`src/rtl/warp_generator_pkg.sv`:
```
// Shared types and parameters for the warp generator front end.
//   kernel_t         : warp descriptor handed to warp_dispatcher
//   gen_state_e      : splitter FSM states
//   INVALID_WARP_ID  : reserved warp ID, never issued by the generator
package warp_generator_pkg;

    localparam int unsigned NUM_SIMD_CORES  = 4;
    localparam int unsigned LOG2_SIMD_CORES = $clog2(NUM_SIMD_CORES);
    localparam int unsigned WARP_SIZE       = 32;
    localparam int unsigned THREADS_W       = 16;
    localparam int unsigned PC_W            = 32;
    localparam int unsigned WARP_ID_W       = 5;

    localparam logic [WARP_ID_W-1:0] INVALID_WARP_ID = '1;

    typedef struct packed {
        logic [THREADS_W-1:0] thread_count;
        logic [PC_W-1:0]      start_pc;
        logic [WARP_ID_W-1:0] warp_id;
    } kernel_t;

    typedef enum logic [0:0] {
        StIdle,
        StSplit
    } gen_state_e;

endpackage

```
`src/rtl/warp_generator_launch_fifo.sv`:
```
// Synchronous launch-descriptor FIFO.
//   clk, rst_n       : clock, asynchronous active-low reset
//   push, push_data  : write request and entry (ignored when full)
//   pop, pop_data    : read request (ignored when empty) and current head
//   full, empty      : occupancy flags
// Pointers carry one extra wrap bit so full and empty are distinguishable.
module warp_generator_launch_fifo #(
    parameter int unsigned WIDTH = 48,
    parameter int unsigned DEPTH = 4
) (
    input  logic             clk,
    input  logic             rst_n,
    input  logic             push,
    input  logic [WIDTH-1:0] push_data,
    input  logic             pop,
    output logic [WIDTH-1:0] pop_data,
    output logic             full,
    output logic             empty
);

    localparam int unsigned AW = $clog2(DEPTH);

    logic [AW:0]      wr_ptr_q, rd_ptr_q;
    logic [WIDTH-1:0] mem_q [DEPTH];

    assign empty    = (wr_ptr_q == rd_ptr_q);
    assign full     = (wr_ptr_q[AW] != rd_ptr_q[AW]) &&
                      (wr_ptr_q[AW-1:0] == rd_ptr_q[AW-1:0]);
    assign pop_data = mem_q[rd_ptr_q[AW-1:0]];

    always_ff @(posedge clk or negedge rst_n) begin
        if (!rst_n) begin
            wr_ptr_q <= '0;
            rd_ptr_q <= '0;
        end else begin
            if (push && !full) begin
                wr_ptr_q <= wr_ptr_q + (AW+1)'(1);
            end
            if (pop && !empty) begin
                rd_ptr_q <= rd_ptr_q + (AW+1)'(1);
            end
        end
    end

    // Storage needs no reset: entries are only read once the pointers say so.
    always_ff @(posedge clk) begin
        if (push && !full) begin
            mem_q[wr_ptr_q[AW-1:0]] <= push_data;
        end
    end

endmodule

```
`src/rtl/warp_generator.sv`:
```
// Splits buffered kernel launches into warps for warp_dispatcher.
//   clk, rst_n                          : clock, asynchronous active-low reset
//   launch_valid/threads/pc/ready       : launch descriptor handshake
//   simd_freed                          : one pulse per SIMD core returned
//   valid_kernel, kernel_out            : registered one-cycle warp pulse + descriptor
//   credits                             : free SIMD core count
//   busy                                : splitting or launches pending
module warp_generator #(
    parameter int unsigned WARP_SIZE      = 32,
    parameter int unsigned NUM_SIMD_CORES = 4,
    parameter int unsigned LAUNCH_DEPTH   = 4,
    parameter int unsigned THREADS_W      = 16
) (
    input  logic                                   clk,
    input  logic                                   rst_n,
    input  logic                                   launch_valid,
    input  logic [THREADS_W-1:0]                   launch_threads,
    input  logic [warp_generator_pkg::PC_W-1:0]    launch_pc,
    output logic                                   launch_ready,
    input  logic                                   simd_freed,
    output logic                                   valid_kernel,
    output warp_generator_pkg::kernel_t            kernel_out,
    output logic [$clog2(NUM_SIMD_CORES):0]        credits,
    output logic                                   busy
);

    import warp_generator_pkg::*;

    localparam int unsigned CREDIT_W = $clog2(NUM_SIMD_CORES) + 1;
    localparam int unsigned ENTRY_W  = THREADS_W + PC_W;

    logic                 fifo_full, fifo_empty, push, pop;
    logic [ENTRY_W-1:0]   fifo_head;

    gen_state_e           state_q, state_d;
    logic [THREADS_W-1:0] remaining_q, remaining_d, thread_cnt;
    logic [PC_W-1:0]      cur_pc_q, cur_pc_d;
    logic [CREDIT_W-1:0]  credits_q, credits_d;
    logic [WARP_ID_W-1:0] next_id_q, next_id_d, next_id_inc;
    logic                 valid_q, emit;
    kernel_t              kernel_q, kernel_d;

    // Zero-thread launches complete the handshake but are never stored.
    assign launch_ready = !fifo_full;
    assign push         = launch_valid && launch_ready && (launch_threads != '0);

    warp_generator_launch_fifo #(
        .WIDTH (ENTRY_W),
        .DEPTH (LAUNCH_DEPTH)
    ) u_launch_fifo (
        .clk       (clk),
        .rst_n     (rst_n),
        .push      (push),
        .push_data ({launch_threads, launch_pc}),
        .pop       (pop),
        .pop_data  (fifo_head),
        .full      (fifo_full),
        .empty     (fifo_empty)
    );

    always_comb begin
        state_d     = state_q;
        remaining_d = remaining_q;
        cur_pc_d    = cur_pc_q;
        pop         = 1'b0;
        emit        = 1'b0;
        thread_cnt  = (remaining_q < THREADS_W'(WARP_SIZE)) ? remaining_q
                                                            : THREADS_W'(WARP_SIZE);
        unique case (state_q)
            StIdle: begin
                if (!fifo_empty) begin
                    pop         = 1'b1;
                    remaining_d = fifo_head[ENTRY_W-1:PC_W];
                    cur_pc_d    = fifo_head[PC_W-1:0];
                    state_d     = StSplit;
                end
            end
            StSplit: begin
                if (credits_q != '0) begin
                    emit        = 1'b1;
                    remaining_d = remaining_q - thread_cnt;
                    if (remaining_d == '0) begin
                        state_d = StIdle;
                    end
                end
            end
            default: state_d = StIdle;
        endcase
    end

    // Warp IDs skip the reserved all-ones value.
    assign next_id_inc = next_id_q + WARP_ID_W'(1);

    always_comb begin
        next_id_d = next_id_q;
        kernel_d  = kernel_q;
        if (emit) begin
            next_id_d             = (next_id_inc == INVALID_WARP_ID) ? '0 : next_id_inc;
            kernel_d.thread_count = thread_cnt;
            kernel_d.start_pc     = cur_pc_q;
            kernel_d.warp_id      = next_id_q;
        end
    end

    // A free in the same cycle as an emit cancels out; frees beyond the
    // core count are dropped.
    always_comb begin
        credits_d = credits_q;
        if (emit && !simd_freed) begin
            credits_d = credits_q - CREDIT_W'(1);
        end else if (!emit && simd_freed && (credits_q != CREDIT_W'(NUM_SIMD_CORES))) begin
            credits_d = credits_q + CREDIT_W'(1);
        end
    end

    always_ff @(posedge clk or negedge rst_n) begin
        if (!rst_n) begin
            state_q     <= StIdle;
            remaining_q <= '0;
            cur_pc_q    <= '0;
            credits_q   <= CREDIT_W'(NUM_SIMD_CORES);
            next_id_q   <= '0;
            valid_q     <= 1'b0;
            kernel_q    <= '{thread_count: '0, start_pc: '0, warp_id: INVALID_WARP_ID};
        end else begin
            state_q     <= state_d;
            remaining_q <= remaining_d;
            cur_pc_q    <= cur_pc_d;
            credits_q   <= credits_d;
            next_id_q   <= next_id_d;
            valid_q     <= emit;
            kernel_q    <= kernel_d;
        end
    end

    assign valid_kernel = valid_q;
    assign kernel_out   = kernel_q;
    assign credits      = credits_q;
    assign busy         = (state_q == StSplit) || !fifo_empty;

endmodule

```
`config.mk`:
```
export PLATFORM = ihp-sg13g2
export DESIGN_NAME = warp_generator
export DESIGN_NICKNAME = d
export VERILOG_FILES = /design/src/rtl/warp_generator_pkg.sv /design/src/rtl/warp_generator_launch_fifo.sv /design/src/rtl/warp_generator.sv
export SDC_FILE = /design/constraint.sdc
export NUM_CORES = 1
export LEC_CHECK = 0
export CORE_ASPECT_RATIO = 0.5
export CORE_MARGIN = 17
export CORE_UTILIZATION = 65
export CTS_BUF_LIST = sg13g2_buf_8 sg13g2_buf_16
export DETAILED_ROUTE_END_ITERATION = 6
export DONT_BUFFER_PORTS = 1
export PLACE_DENSITY = 0.95
export SLEW_MARGIN = 20
export SYNTH_ARGS = -nofsm -noshare
export SYNTH_HDL_FRONTEND = slang
export SYNTH_SLANG_ARGS = --single-unit
```
`constraint.sdc`:
```
create_clock -name clk -period 4.23 [get_ports clk]
set_input_delay 0.6345 -clock clk [delete_from_list [all_inputs] [get_ports clk]]
set_output_delay 0.6345 -clock clk [all_outputs]
set_load 0.005 [all_outputs]
```
==> run metrics, run 1 <==
Main synth FF type dfrbpq_1; nets around 1200; largest area contributor in the netlist dfrbpq_1; reg2reg end u_launch_fifo.mem_q[3][16]; via count 7757; die area 0.0521 mm^2; post-CTS setup buffers 0; VDD IR max 3.69 mV; worst path cell trace xor2_1, nor2_2, a221oi_1, nand3_1, buf_1, buf_1, mux2_1; CTS buffer count 47; R2R Setup Slk roughly 1.6 ns; I/O pin count between 100 and 150; share of cells above drive strength 1 around 4.6%; Crit Path Max Fanout 8; IO buf count 0; worst r2r path cells 7; status completed; Avg Inst Size Synth between 20 and 30 um^2; All-Layer GR Usage 10.5%; largest net degree at the start of global routing 108; Tmin final 2.68 ns; DR WL/cell around 37 um; Root Driver buf_8; Taps Inserted 0; Area Overhead vs Synth 12.6%; Arrival @ worst endpoint approximately 2.9 ns; CTS tree done; Post-CTS Resized 0; most common cell in the synthesized netlist dfrbpq_1; DIE HEIGHT around 170 um; Remaining DRCs 0; Synth top area share between 60 and 70%; Vias/cell between 6 and 7; critical path required time approximately 4.4 ns; Final Setup Violations 0; Die Wd approximately 310 um; leakage power ~790 nW; Worst path max stage delay 0.50 ns; Synth Cell Area about 0.024 mm^2; Post-Place Setup Slack between 1.5 and 2 ns; RSZ-0062 raised after global routing no; synth top area cells dfrbpq_1 (61%), mux2_1 (20%), mux4_1 (7.6%), buf_1 (1.3%), o21ai_1 (1.2%); min-delay src kernel_out[4]; Yosys cell types 34; Startpoint Class register; clk sinks 299; antenna violations before repair 0; synthesized flop and latch total between 200 and 300; GPL Wtd Cong approximately 0.47; overall power 11.0 mW; slowest cell on the critical path a221oi_1; ANT nets after route 0; first-pass detailed-route iteration total 4; final wirelength 41900 um; Final HPWL DP ~28000 um; vias in the first global route around 8300; Clock transition at path regs ~0.02 ns; most used cell along the critical path buf_1; H-tree levels 3; Filler Cell Count 1169; Inserted Diodes 0; Initial DRC Count roughly 570; Worst-Margin Slew between 0.5 and 0.6 ns; Hold-fix buffers, CTS 0; crit share post-route 63.3%; R2R Path Start u_launch_fifo.rd_ptr_q[0]; hold path cells 2; min-delay worst type reg -> reg; highest clock rate 0.374 GHz; max cap viols 0; total grt overflow 0; Longest Clk Path Bufs 3; Worst Hold Endpoint kernel_out[4]; critical path class reg -> reg; number of max-fanout violations in the final report 0; Total Neg Setup Slack 0 ns; Worst-Skew Late Latency about 0.30 ns; Clock Skew between 0.01 and 0.015 ns; final worst slack 1.55 ns; CP Capture Type register; # rows 35; Starting Density between 60 and 70%; Slew Limit Headroom about 78%; first-pass GRT wire length 63900 um; cells after synthesis 897; core footprint about 0.036 mm^2; max-slew violation count 0; synth cell count leaders dfrbpq_1 (299), mux2_1 (259), mux4_1 (48); synth warn 1; P per Cell Area 405 mW/mm^2; Hold Fails Final Rpt 0; sequential fraction of the synthesis area between 60 and 70%
logic make-up after synthesis:
group                  synth area share, %
AND/OR/NAND/NOR                       4.59
buffers and inverters                 4.63
multiplexers                          27.1
AO/OA/AOI/OAI                         2.17
XOR/XNOR                             0.603
other                               0.0603
flip-flops                            60.8
final cells by class:
class | count | area, um^2 | area share [%]
clock buffers | 50 | 2070 | 7.64
inverters | 22 | 120 | 0.442
multi-input cells | 496 | 8300 | 30.6
flip-flops and latches | 299 | 14600 | 54.0
tie cells | 202 | 1470 | 5.41
repair buffers | 70 | 508 | 1.87
worst max-delay path: cells and delay by family, from the launching register on:
kind	cells	cell delay [ns]
compound gates	1	0.50
simple gates	2	0.61
xor+xnor	1	0.32
buf+inv	2	0.54
mux	1	0.20
flops	1	0.39
worst max path at each step:
stage                                    from                    endpoint  slack, ns  cells after the start
global route        u_launch_fifo.rd_ptr_q[0]  u_launch_fifo.mem_q[3][16]       1.45                      7
CTS                 u_launch_fifo.rd_ptr_q[0]  u_launch_fifo.mem_q[3][16]       1.63                      7
finish              u_launch_fifo.rd_ptr_q[0]  u_launch_fifo.mem_q[3][16]       1.55                      7
floorplan                  launch_threads[11]  u_launch_fifo.mem_q[3][28]       2.60                      9
detailed placement  u_launch_fifo.rd_ptr_q[0]                cur_pc_q[30]       1.83                      6
global placement    u_launch_fifo.rd_ptr_q[0]                cur_pc_q[29]       1.85                      6
power breakdown:
group | internal [mW] | total, mW | switching, mW
logic | 1.48 | 2.42 | 0.938
registers | 5.62 | 6.20 | 0.576
clock network | 1.56 | 2.37 | 0.812
total | 8.67 | 11.0 | 2.33
layout by cell type, fill, tap and decap left out:
cell and instances:
and3_1 2, xor2_1 4, tiehi 192, xnor2_1 6
nor3_1 12, tielo 10, inv_1 22, buf_16 41
o21ai_1 31, nor2_1 18, a22oi_1 7, buf_1 70
or2_1 1, a21oi_1 9, dfrbpq_1 299, nor3_2 1
a21o_1 2, mux2_1 259, nand2b_1 6, nand3_1 17
nand4_1 3, a221oi_1 4, buf_8 9, and2_1 11
mux4_1 48, nand2_1 38, nand3b_1 2, nor2_2 1
nor2b_1 2, or4_1 3, nor4_1 8, or3_1 1
per-stage QoR:
step	util [%]	std cells	hold slack, ns	area [um^2]
4_1_cts	75.4	1139	0.284	27100
5_1_grt	75.4	1139	0.302	27100
3_3_place_gp	69.7	1089	0.272	25000
2_1_floorplan	-	1097	0.263	25500
6_report	75.4	1139	0.284	27100
3_5_place_dp	69.7	1089	0.277	25000
flip-flops by register name (all words and copies together) (netlist names):
register and cells:
u_launch_fifo.mem_q 192, cur_pc_q 32, next_id_q 5, remaining_q 16
credits 3, u_launch_fifo.wr_ptr_q 3, kernel_out 43, u_launch_fifo.rd_ptr_q 3
state_q 1, valid_kernel 1
routing by layer:
layer / vias up / wire length [um] / GRT usage, %
Metal5: - / 0 / 0
Metal4: 0 / 1820 / 0.628
Metal3: 259 / 16800 / 15.1
Metal2: 3700 / 23300 / 27.7
Metal1: 3798 / - / -
Power figures use the tool's default switching activity.
==> run 2: changes to the inputs <==
--- a/config.mk
+++ b/config.mk
@@ -7,11 +7,11 @@
 export LEC_CHECK = 0
 export CORE_ASPECT_RATIO = 0.5
 export CORE_MARGIN = 17
-export CORE_UTILIZATION = 65
+export CORE_UTILIZATION = 61
 export CTS_BUF_LIST = sg13g2_buf_8 sg13g2_buf_16
 export DETAILED_ROUTE_END_ITERATION = 6
 export DONT_BUFFER_PORTS = 1
-export PLACE_DENSITY = 0.95
+export PLACE_DENSITY = 0.93
 export SLEW_MARGIN = 20
 export SYNTH_ARGS = -nofsm -noshare
 export SYNTH_HDL_FRONTEND = slang
==> constraint.sdc (replaced) <==
create_clock -name clk -period 2.6 [get_ports clk]
set_input_delay 0.39 -clock clk [delete_from_list [all_inputs] [get_ports clk]]
set_output_delay 0.39 -clock clk [all_outputs]
set_load 0.005 [all_outputs]
==> run metrics, run 2 (same netlist as run 1, synthesis figures left out) <==
status completed; max cap viols 0; Remaining DRCs 0; Clock Skew around 0.007 ns; critical path required time roughly 2.7 ns; IO buf count 0; worst r2r path cells 7; clock share of power a little under a quarter; worst hold slack between 0.2 and 0.25 ns; Slew Limit Headroom roughly four fifths; commonest non-fill, non-tap cell in the layout dfrbpq_1; post-CTS setup buffers 0; Comb pwr share 21.9%; H-tree levels 3; total grt overflow 0; vias in the first global route between 8000 and 9000; I/O pin count ~110; crit share post-route around 93%; crit path capture u_launch_fifo.mem_q[1][2]; Int Pwr around 14 mW; Post-CTS Resized 0; Arrival @ worst endpoint 2.55 ns; Area Overhead vs Synth 13.6%; die area ~0.055 mm^2; highest clock rate between 0.4 and 0.5 GHz; largest net degree at the start of global routing roughly 110; Finished Layout Cells 1143; Startpoint Class register; Clock transition at path regs ~0.03 ns; Final Setup Violations 0; GPL Wtd Cong roughly 0.47; first-pass detailed-route iteration total 5; antenna violations before repair 0; All-Layer GR Usage 10.7%; Total Neg Setup Slack 0 ns; Taps Inserted 0; DR WL/cell between 30 and 40 um; Worst-Skew Late Latency ~0.26 ns; Root Driver buf_16; # rows 36; nets 1194; share of cells above drive strength 1 4.81%; Initial DRC Count 570; via count a little over 8000; Tmin final around 2.4 ns; clk sinks 299; placed cell count around 1100; DIE HEIGHT between 150 and 200 um; Hold Fails Final Rpt 0; final worst slack ~0.19 ns; min-delay worst type in -> async; max reg flops between 150 and 200; critical path class reg -> reg; VDD IR max 7.31 mV; P per Cell Area roughly 670 mW/mm^2; leakage power a little over 900 nW; final core utilization a little under three quarters; crit path from u_launch_fifo.wr_ptr_q[0]; Starting Density a little over three fifths; Vias/cell about 7.1; Inserted Diodes 0; Hold-fix buffers, CTS 0; first-pass GRT wire length slightly below 70000 um; Seq pwr share between 50% and 60%; CTS buffer count 47; Final HPWL DP 28400 um; Die Wd ~310 um; Longest Clk Path Bufs 3; R2R Setup Slk about 0.19 ns; final wirelength between 40000 and 50000 um; reg2reg end u_launch_fifo.mem_q[1][2]; switching share of power 21.6%; RSZ-0062 raised after global routing no; Crit Path Max Fanout 7; number of max-fanout violations in the final report 0; core footprint 0.0381 mm^2; CTS tree done; Post-Place Setup Slack ~0.51 ns; Filler Cell Count 1300; Worst-Margin Slew just over 0.5 ns; R2R Path Start u_launch_fifo.wr_ptr_q[0]; max-slew violation count 0; commonest cells after routing, fill and taps aside dfrbpq_1 (299), mux2_1 (259), tiehi (192), buf_1 (71), buf_16 (50); ANT nets after route 0; CP Capture Type register; switching component of the power 3.96 mW
-- run 2: changes by cell type in the layout (fill, tap and decap cells not counted) --
cell	before	now
buf_1	70	71
buf_16	41	50
buf_2	0	3
buf_8	9	0
-- run 2: final cells by class --
cell class	instances	area, um^2	share of cell area [%]
clock buffers	50	2270	8.29
flip-flops and latches	299	14600	53.6
tie cells	202	1470	5.36
repair buffers	74	543	1.98
inverters	22	120	0.438
multi-input cells	496	8300	30.4
-- run 2: per-stage QoR --
| stage | power (mW) | cell area, um^2 |
|---|---|---|
| after floorplan | 13.1 | 25500 |
| after global placement | 13.7 | 25100 |
| after detailed placement | 13.9 | 25100 |
| after CTS | 18.3 | 27300 |
| after global routing | 18.9 | 27300 |
| final | 18.3 | 27300 |
-- run 2: how the worst min path moves through the flow --
stage                   from                         end  slack, ns  depth (start not counted)
2_1_floorplan  kernel_out[2]               kernel_out[2]       0.26                          2
3_3_place_gp   kernel_out[2]               kernel_out[2]       0.27                          2
3_5_place_dp   kernel_out[4]               kernel_out[4]       0.28                          2
4_1_cts        launch_pc[24]  u_launch_fifo.mem_q[2][24]       0.23                          1
5_1_grt        launch_pc[11]  u_launch_fifo.mem_q[0][11]       0.22                          1
6_report               rst_n               kernel_out[2]       0.24                          0
-- run 2: critical path: stages (launching register included) --
cell	delay [ns]
dfrbpq_1	0.29
xor2_1	0.24
nor2_2	0.09
a221oi_1	0.45
nand3b_1	0.55
buf_1	0.25
buf_1	0.23
mux2_1	0.18
-- run 2: power by group through the flow --
stage | logic (mW) | clock network (mW) | registers, mW
final | 4.01 | 4.20 | 10.1
after global routing | 4.27 | 4.35 | 10.3
after CTS | 3.99 | 4.19 | 10.1
after detailed placement | 3.82 | 0 | 10.1
after global placement | 3.69 | 0 | 9.96
after floorplan | 3.50 | 0 | 9.64
-- run 2: metal layers --
| metal | track usage, % | part of all wire, % | wire [um] |
|---|---|---|---|
| Metal5 | 0 | 0.079 | 36 |
| Metal4 | 0.910 | 6.3 | 2840 |
| Metal3 | 14.9 | 39 | 17800 |
| Metal2 | 28.4 | 54 | 24700 |
==> run 3: changes to the inputs <==
--- a/config.mk
+++ b/config.mk
@@ -5,6 +5,7 @@
 export SDC_FILE = /design/constraint.sdc
 export NUM_CORES = 1
 export LEC_CHECK = 0
+export ABC_AREA = 1
 export CORE_ASPECT_RATIO = 0.5
 export CORE_MARGIN = 17
 export CORE_UTILIZATION = 61
==> run metrics, run 3 <==
Sequential Area 0.0146 mm^2; Starting Density 63.1%; Synth top area share around three fifths; IO buf count 0; Comb pwr share 20.8%; Int Pwr about 13 mW; max cap viols 0; Taps Inserted 0; VDD IR max between 10 and 15 mV; critical path required time 2.73 ns; leakage power ~890 nW; CP Capture Type register; number of max-fanout violations in the final report 0; antenna violations before repair 0; clk sinks ~300; Placed Area roughly 0.026 mm^2; min-delay worst type in -> async; Startpoint Class input pin; Finished Layout Cells 1711; Initial DRC Count approximately 1100; CTS buffer count 47; clock share of power 23.8%; Yosys cell types 30; switching share of power between 20% and 30%; RSZ-0062 raised after global routing no; DR WL/cell between 30 and 40 um; Final Instance Area roughly 0.028 mm^2; highest clock rate 0.504 GHz; Vias/cell a little under 7; Area Overhead vs Synth 15.1%; Root Driver buf_16; synthesized flop and latch total between 200 and 300; Final Setup Violations 0; commonest cells after routing, fill and taps aside o21ai_1 (364), nand2_1 (311), dfrbpq_1 (299), tiehi (192), buf_1 (134); All-Layer GR Usage approximately 12%; final core utilization between 70% and 80%; die area 0.0550 mm^2; Worst-Skew Late Latency ~0.26 ns; first-pass GRT wire length about 80000 um; R2R Setup Slk 0.62 ns; core footprint 0.0382 mm^2; H-tree levels 3; max-slew violation count 0; GPL Wtd Cong 0.453; max reg flops about 190; P per Cell Area 633 mW/mm^2; final wirelength about 53000 um; via count between 10000 and 15000; critical path class in -> reg; Post-CTS Resized 0; Filler Cell Count around 1400; # rows 36; placed cell count between 1500 and 2000; Avg Inst Size Synth 16.9 um^2; Tmin final ~2.0 ns; ANT nets after route 0; Synth Cell Area between 0.02 and 0.025 mm^2; vias in the first global route between 10000 and 15000; sequential fraction of the synthesis area 60.7%; synth cell count leaders o21ai_1 (364), nand2_1 (311), dfrbpq_1 (299); status completed; Hold-fix buffers, CTS 0; DIE HEIGHT 175 um; switching component of the power between 4 and 5 mW; most common cell in the synthesized netlist o21ai_1; first-pass detailed-route iteration total 5; crit share post-route 76.3%; commonest non-fill, non-tap cell in the layout o21ai_1; Arrival @ worst endpoint about 2.1 ns; largest area contributor in the netlist dfrbpq_1; Worst-Margin Slew approximately 0.55 ns; Inserted Diodes 0; Die Wd 315 um; CTS tree done; Crit Path Max Fanout 8; largest net degree at the start of global routing ~110; Longest Clk Path Bufs 3; Total Neg Setup Slack 0 ns; multi-input logic area between 0.007 and 0.008 mm^2; post-CTS setup buffers 0; nets roughly 1800; I/O pin count 111; Remaining DRCs 0; Hold Fails Final Rpt 0; Main synth FF type dfrbpq_1; share of cells above drive strength 1 under 10%; synth top area cells dfrbpq_1 (61%), o21ai_1 (14%), nand2_1 (9.4%), inv_1 (2.9%), a22oi_1 (1.9%); cells after synthesis between 1000 and 1500; total grt overflow 0; Seq pwr share 55.4%; Slew Limit Headroom about four fifths; Clock transition at path regs 0.02 ns; Final HPWL DP 32000 um; synth warn 1; Clock Skew between 0.009 and 0.01 ns
## run 3: cell count changes after synthesis, moves of 15 or more
| cell | previous run | this run |
|---|---|---|
| a21oi_1 | 9 | 25 |
| a22oi_1 | 7 | 43 |
| buf_2 | 11 | 34 |
| inv_1 | 22 | 127 |
| mux2_1 | 259 | 0 |
| mux4_1 | 48 | 0 |
| nand2_1 | 38 | 311 |
| nand2b_1 | 6 | 21 |
| nor2_1 | 18 | 56 |
| o21ai_1 | 31 | 364 |
## run 3: cells by family (layout without fill, tap and decap cells)
kind of cell | Yosys count | count (layout) | synth area share (%)
other | 2 | 202 | 0.0602
buffers and inverters | 234 | 316 | 7.39
AOI/OAI and AO/OA | 438 | 438 | 16.9
and+or+nand+nor | 444 | 444 | 14.2
xor gates and xnor gates | 12 | 12 | 0.722
DFF | 299 | 299 | 60.7
## run 3: per-layer routing
layer	up-vias	global-route usage [%]	wire length (um)
Metal5	-	0	62
Metal4	16	1.57	5390
Metal3	823	17.2	20800
Metal2	5398	31.9	26300
Metal1	5316	-	-
## run 3: cell type report
class	count	share of cell area, %
Inverter	129	2.57
Tie cell	202	5.28
Clock buffer	50	8.17
Sequential cell	299	52.7
Multi-Input combinational cell	894	27.6
Timing Repair Buffer	137	3.60
## run 3: critical path, stage by stage
cell	delay, ns
nor4_1	0.24
nand4_1	0.41
nand4_1	0.33
buf_2	0.23
buf_2	0.11
buf_1	0.15
buf_1	0.12
nand2_1	0.08
o21ai_1	0.05
## run 3: power groups by stage
stage | logic, mW | registers [mW] | clock network [mW]
final | 3.66 | 9.73 | 4.18
after global routing | 4.04 | 9.85 | 4.33
after CTS | 3.55 | 9.71 | 4.18
after detailed placement | 3.27 | 9.67 | 0
after global placement | 3.07 | 9.62 | 0
after floorplan | 2.58 | 9.43 | 0
## run 3: final timing paths
path                       cells past startpoint                       from                         end
min                                            0                      rst_n                  credits[0]
min reg2reg                                    1               next_id_q[2]               kernel_out[2]
max in group asynchronous                      0                      rst_n                cur_pc_q[22]
max                                            9         launch_threads[14]  u_launch_fifo.mem_q[0][21]
min in group clk                               1               next_id_q[2]               kernel_out[2]
max reg2reg                                   10  u_launch_fifo.rd_ptr_q[1]  u_launch_fifo.mem_q[0][19]
## run 3: stage by stage
stage	hold slack, ns	total power [mW]	worst slack, ns
floorplan	0.258	12.0	1.33
global placement	0.265	12.7	0.710
detailed placement	0.263	12.9	0.575
CTS	0.228	17.4	0.642
global route	0.231	18.2	0.430
finish	0.236	17.6	0.616
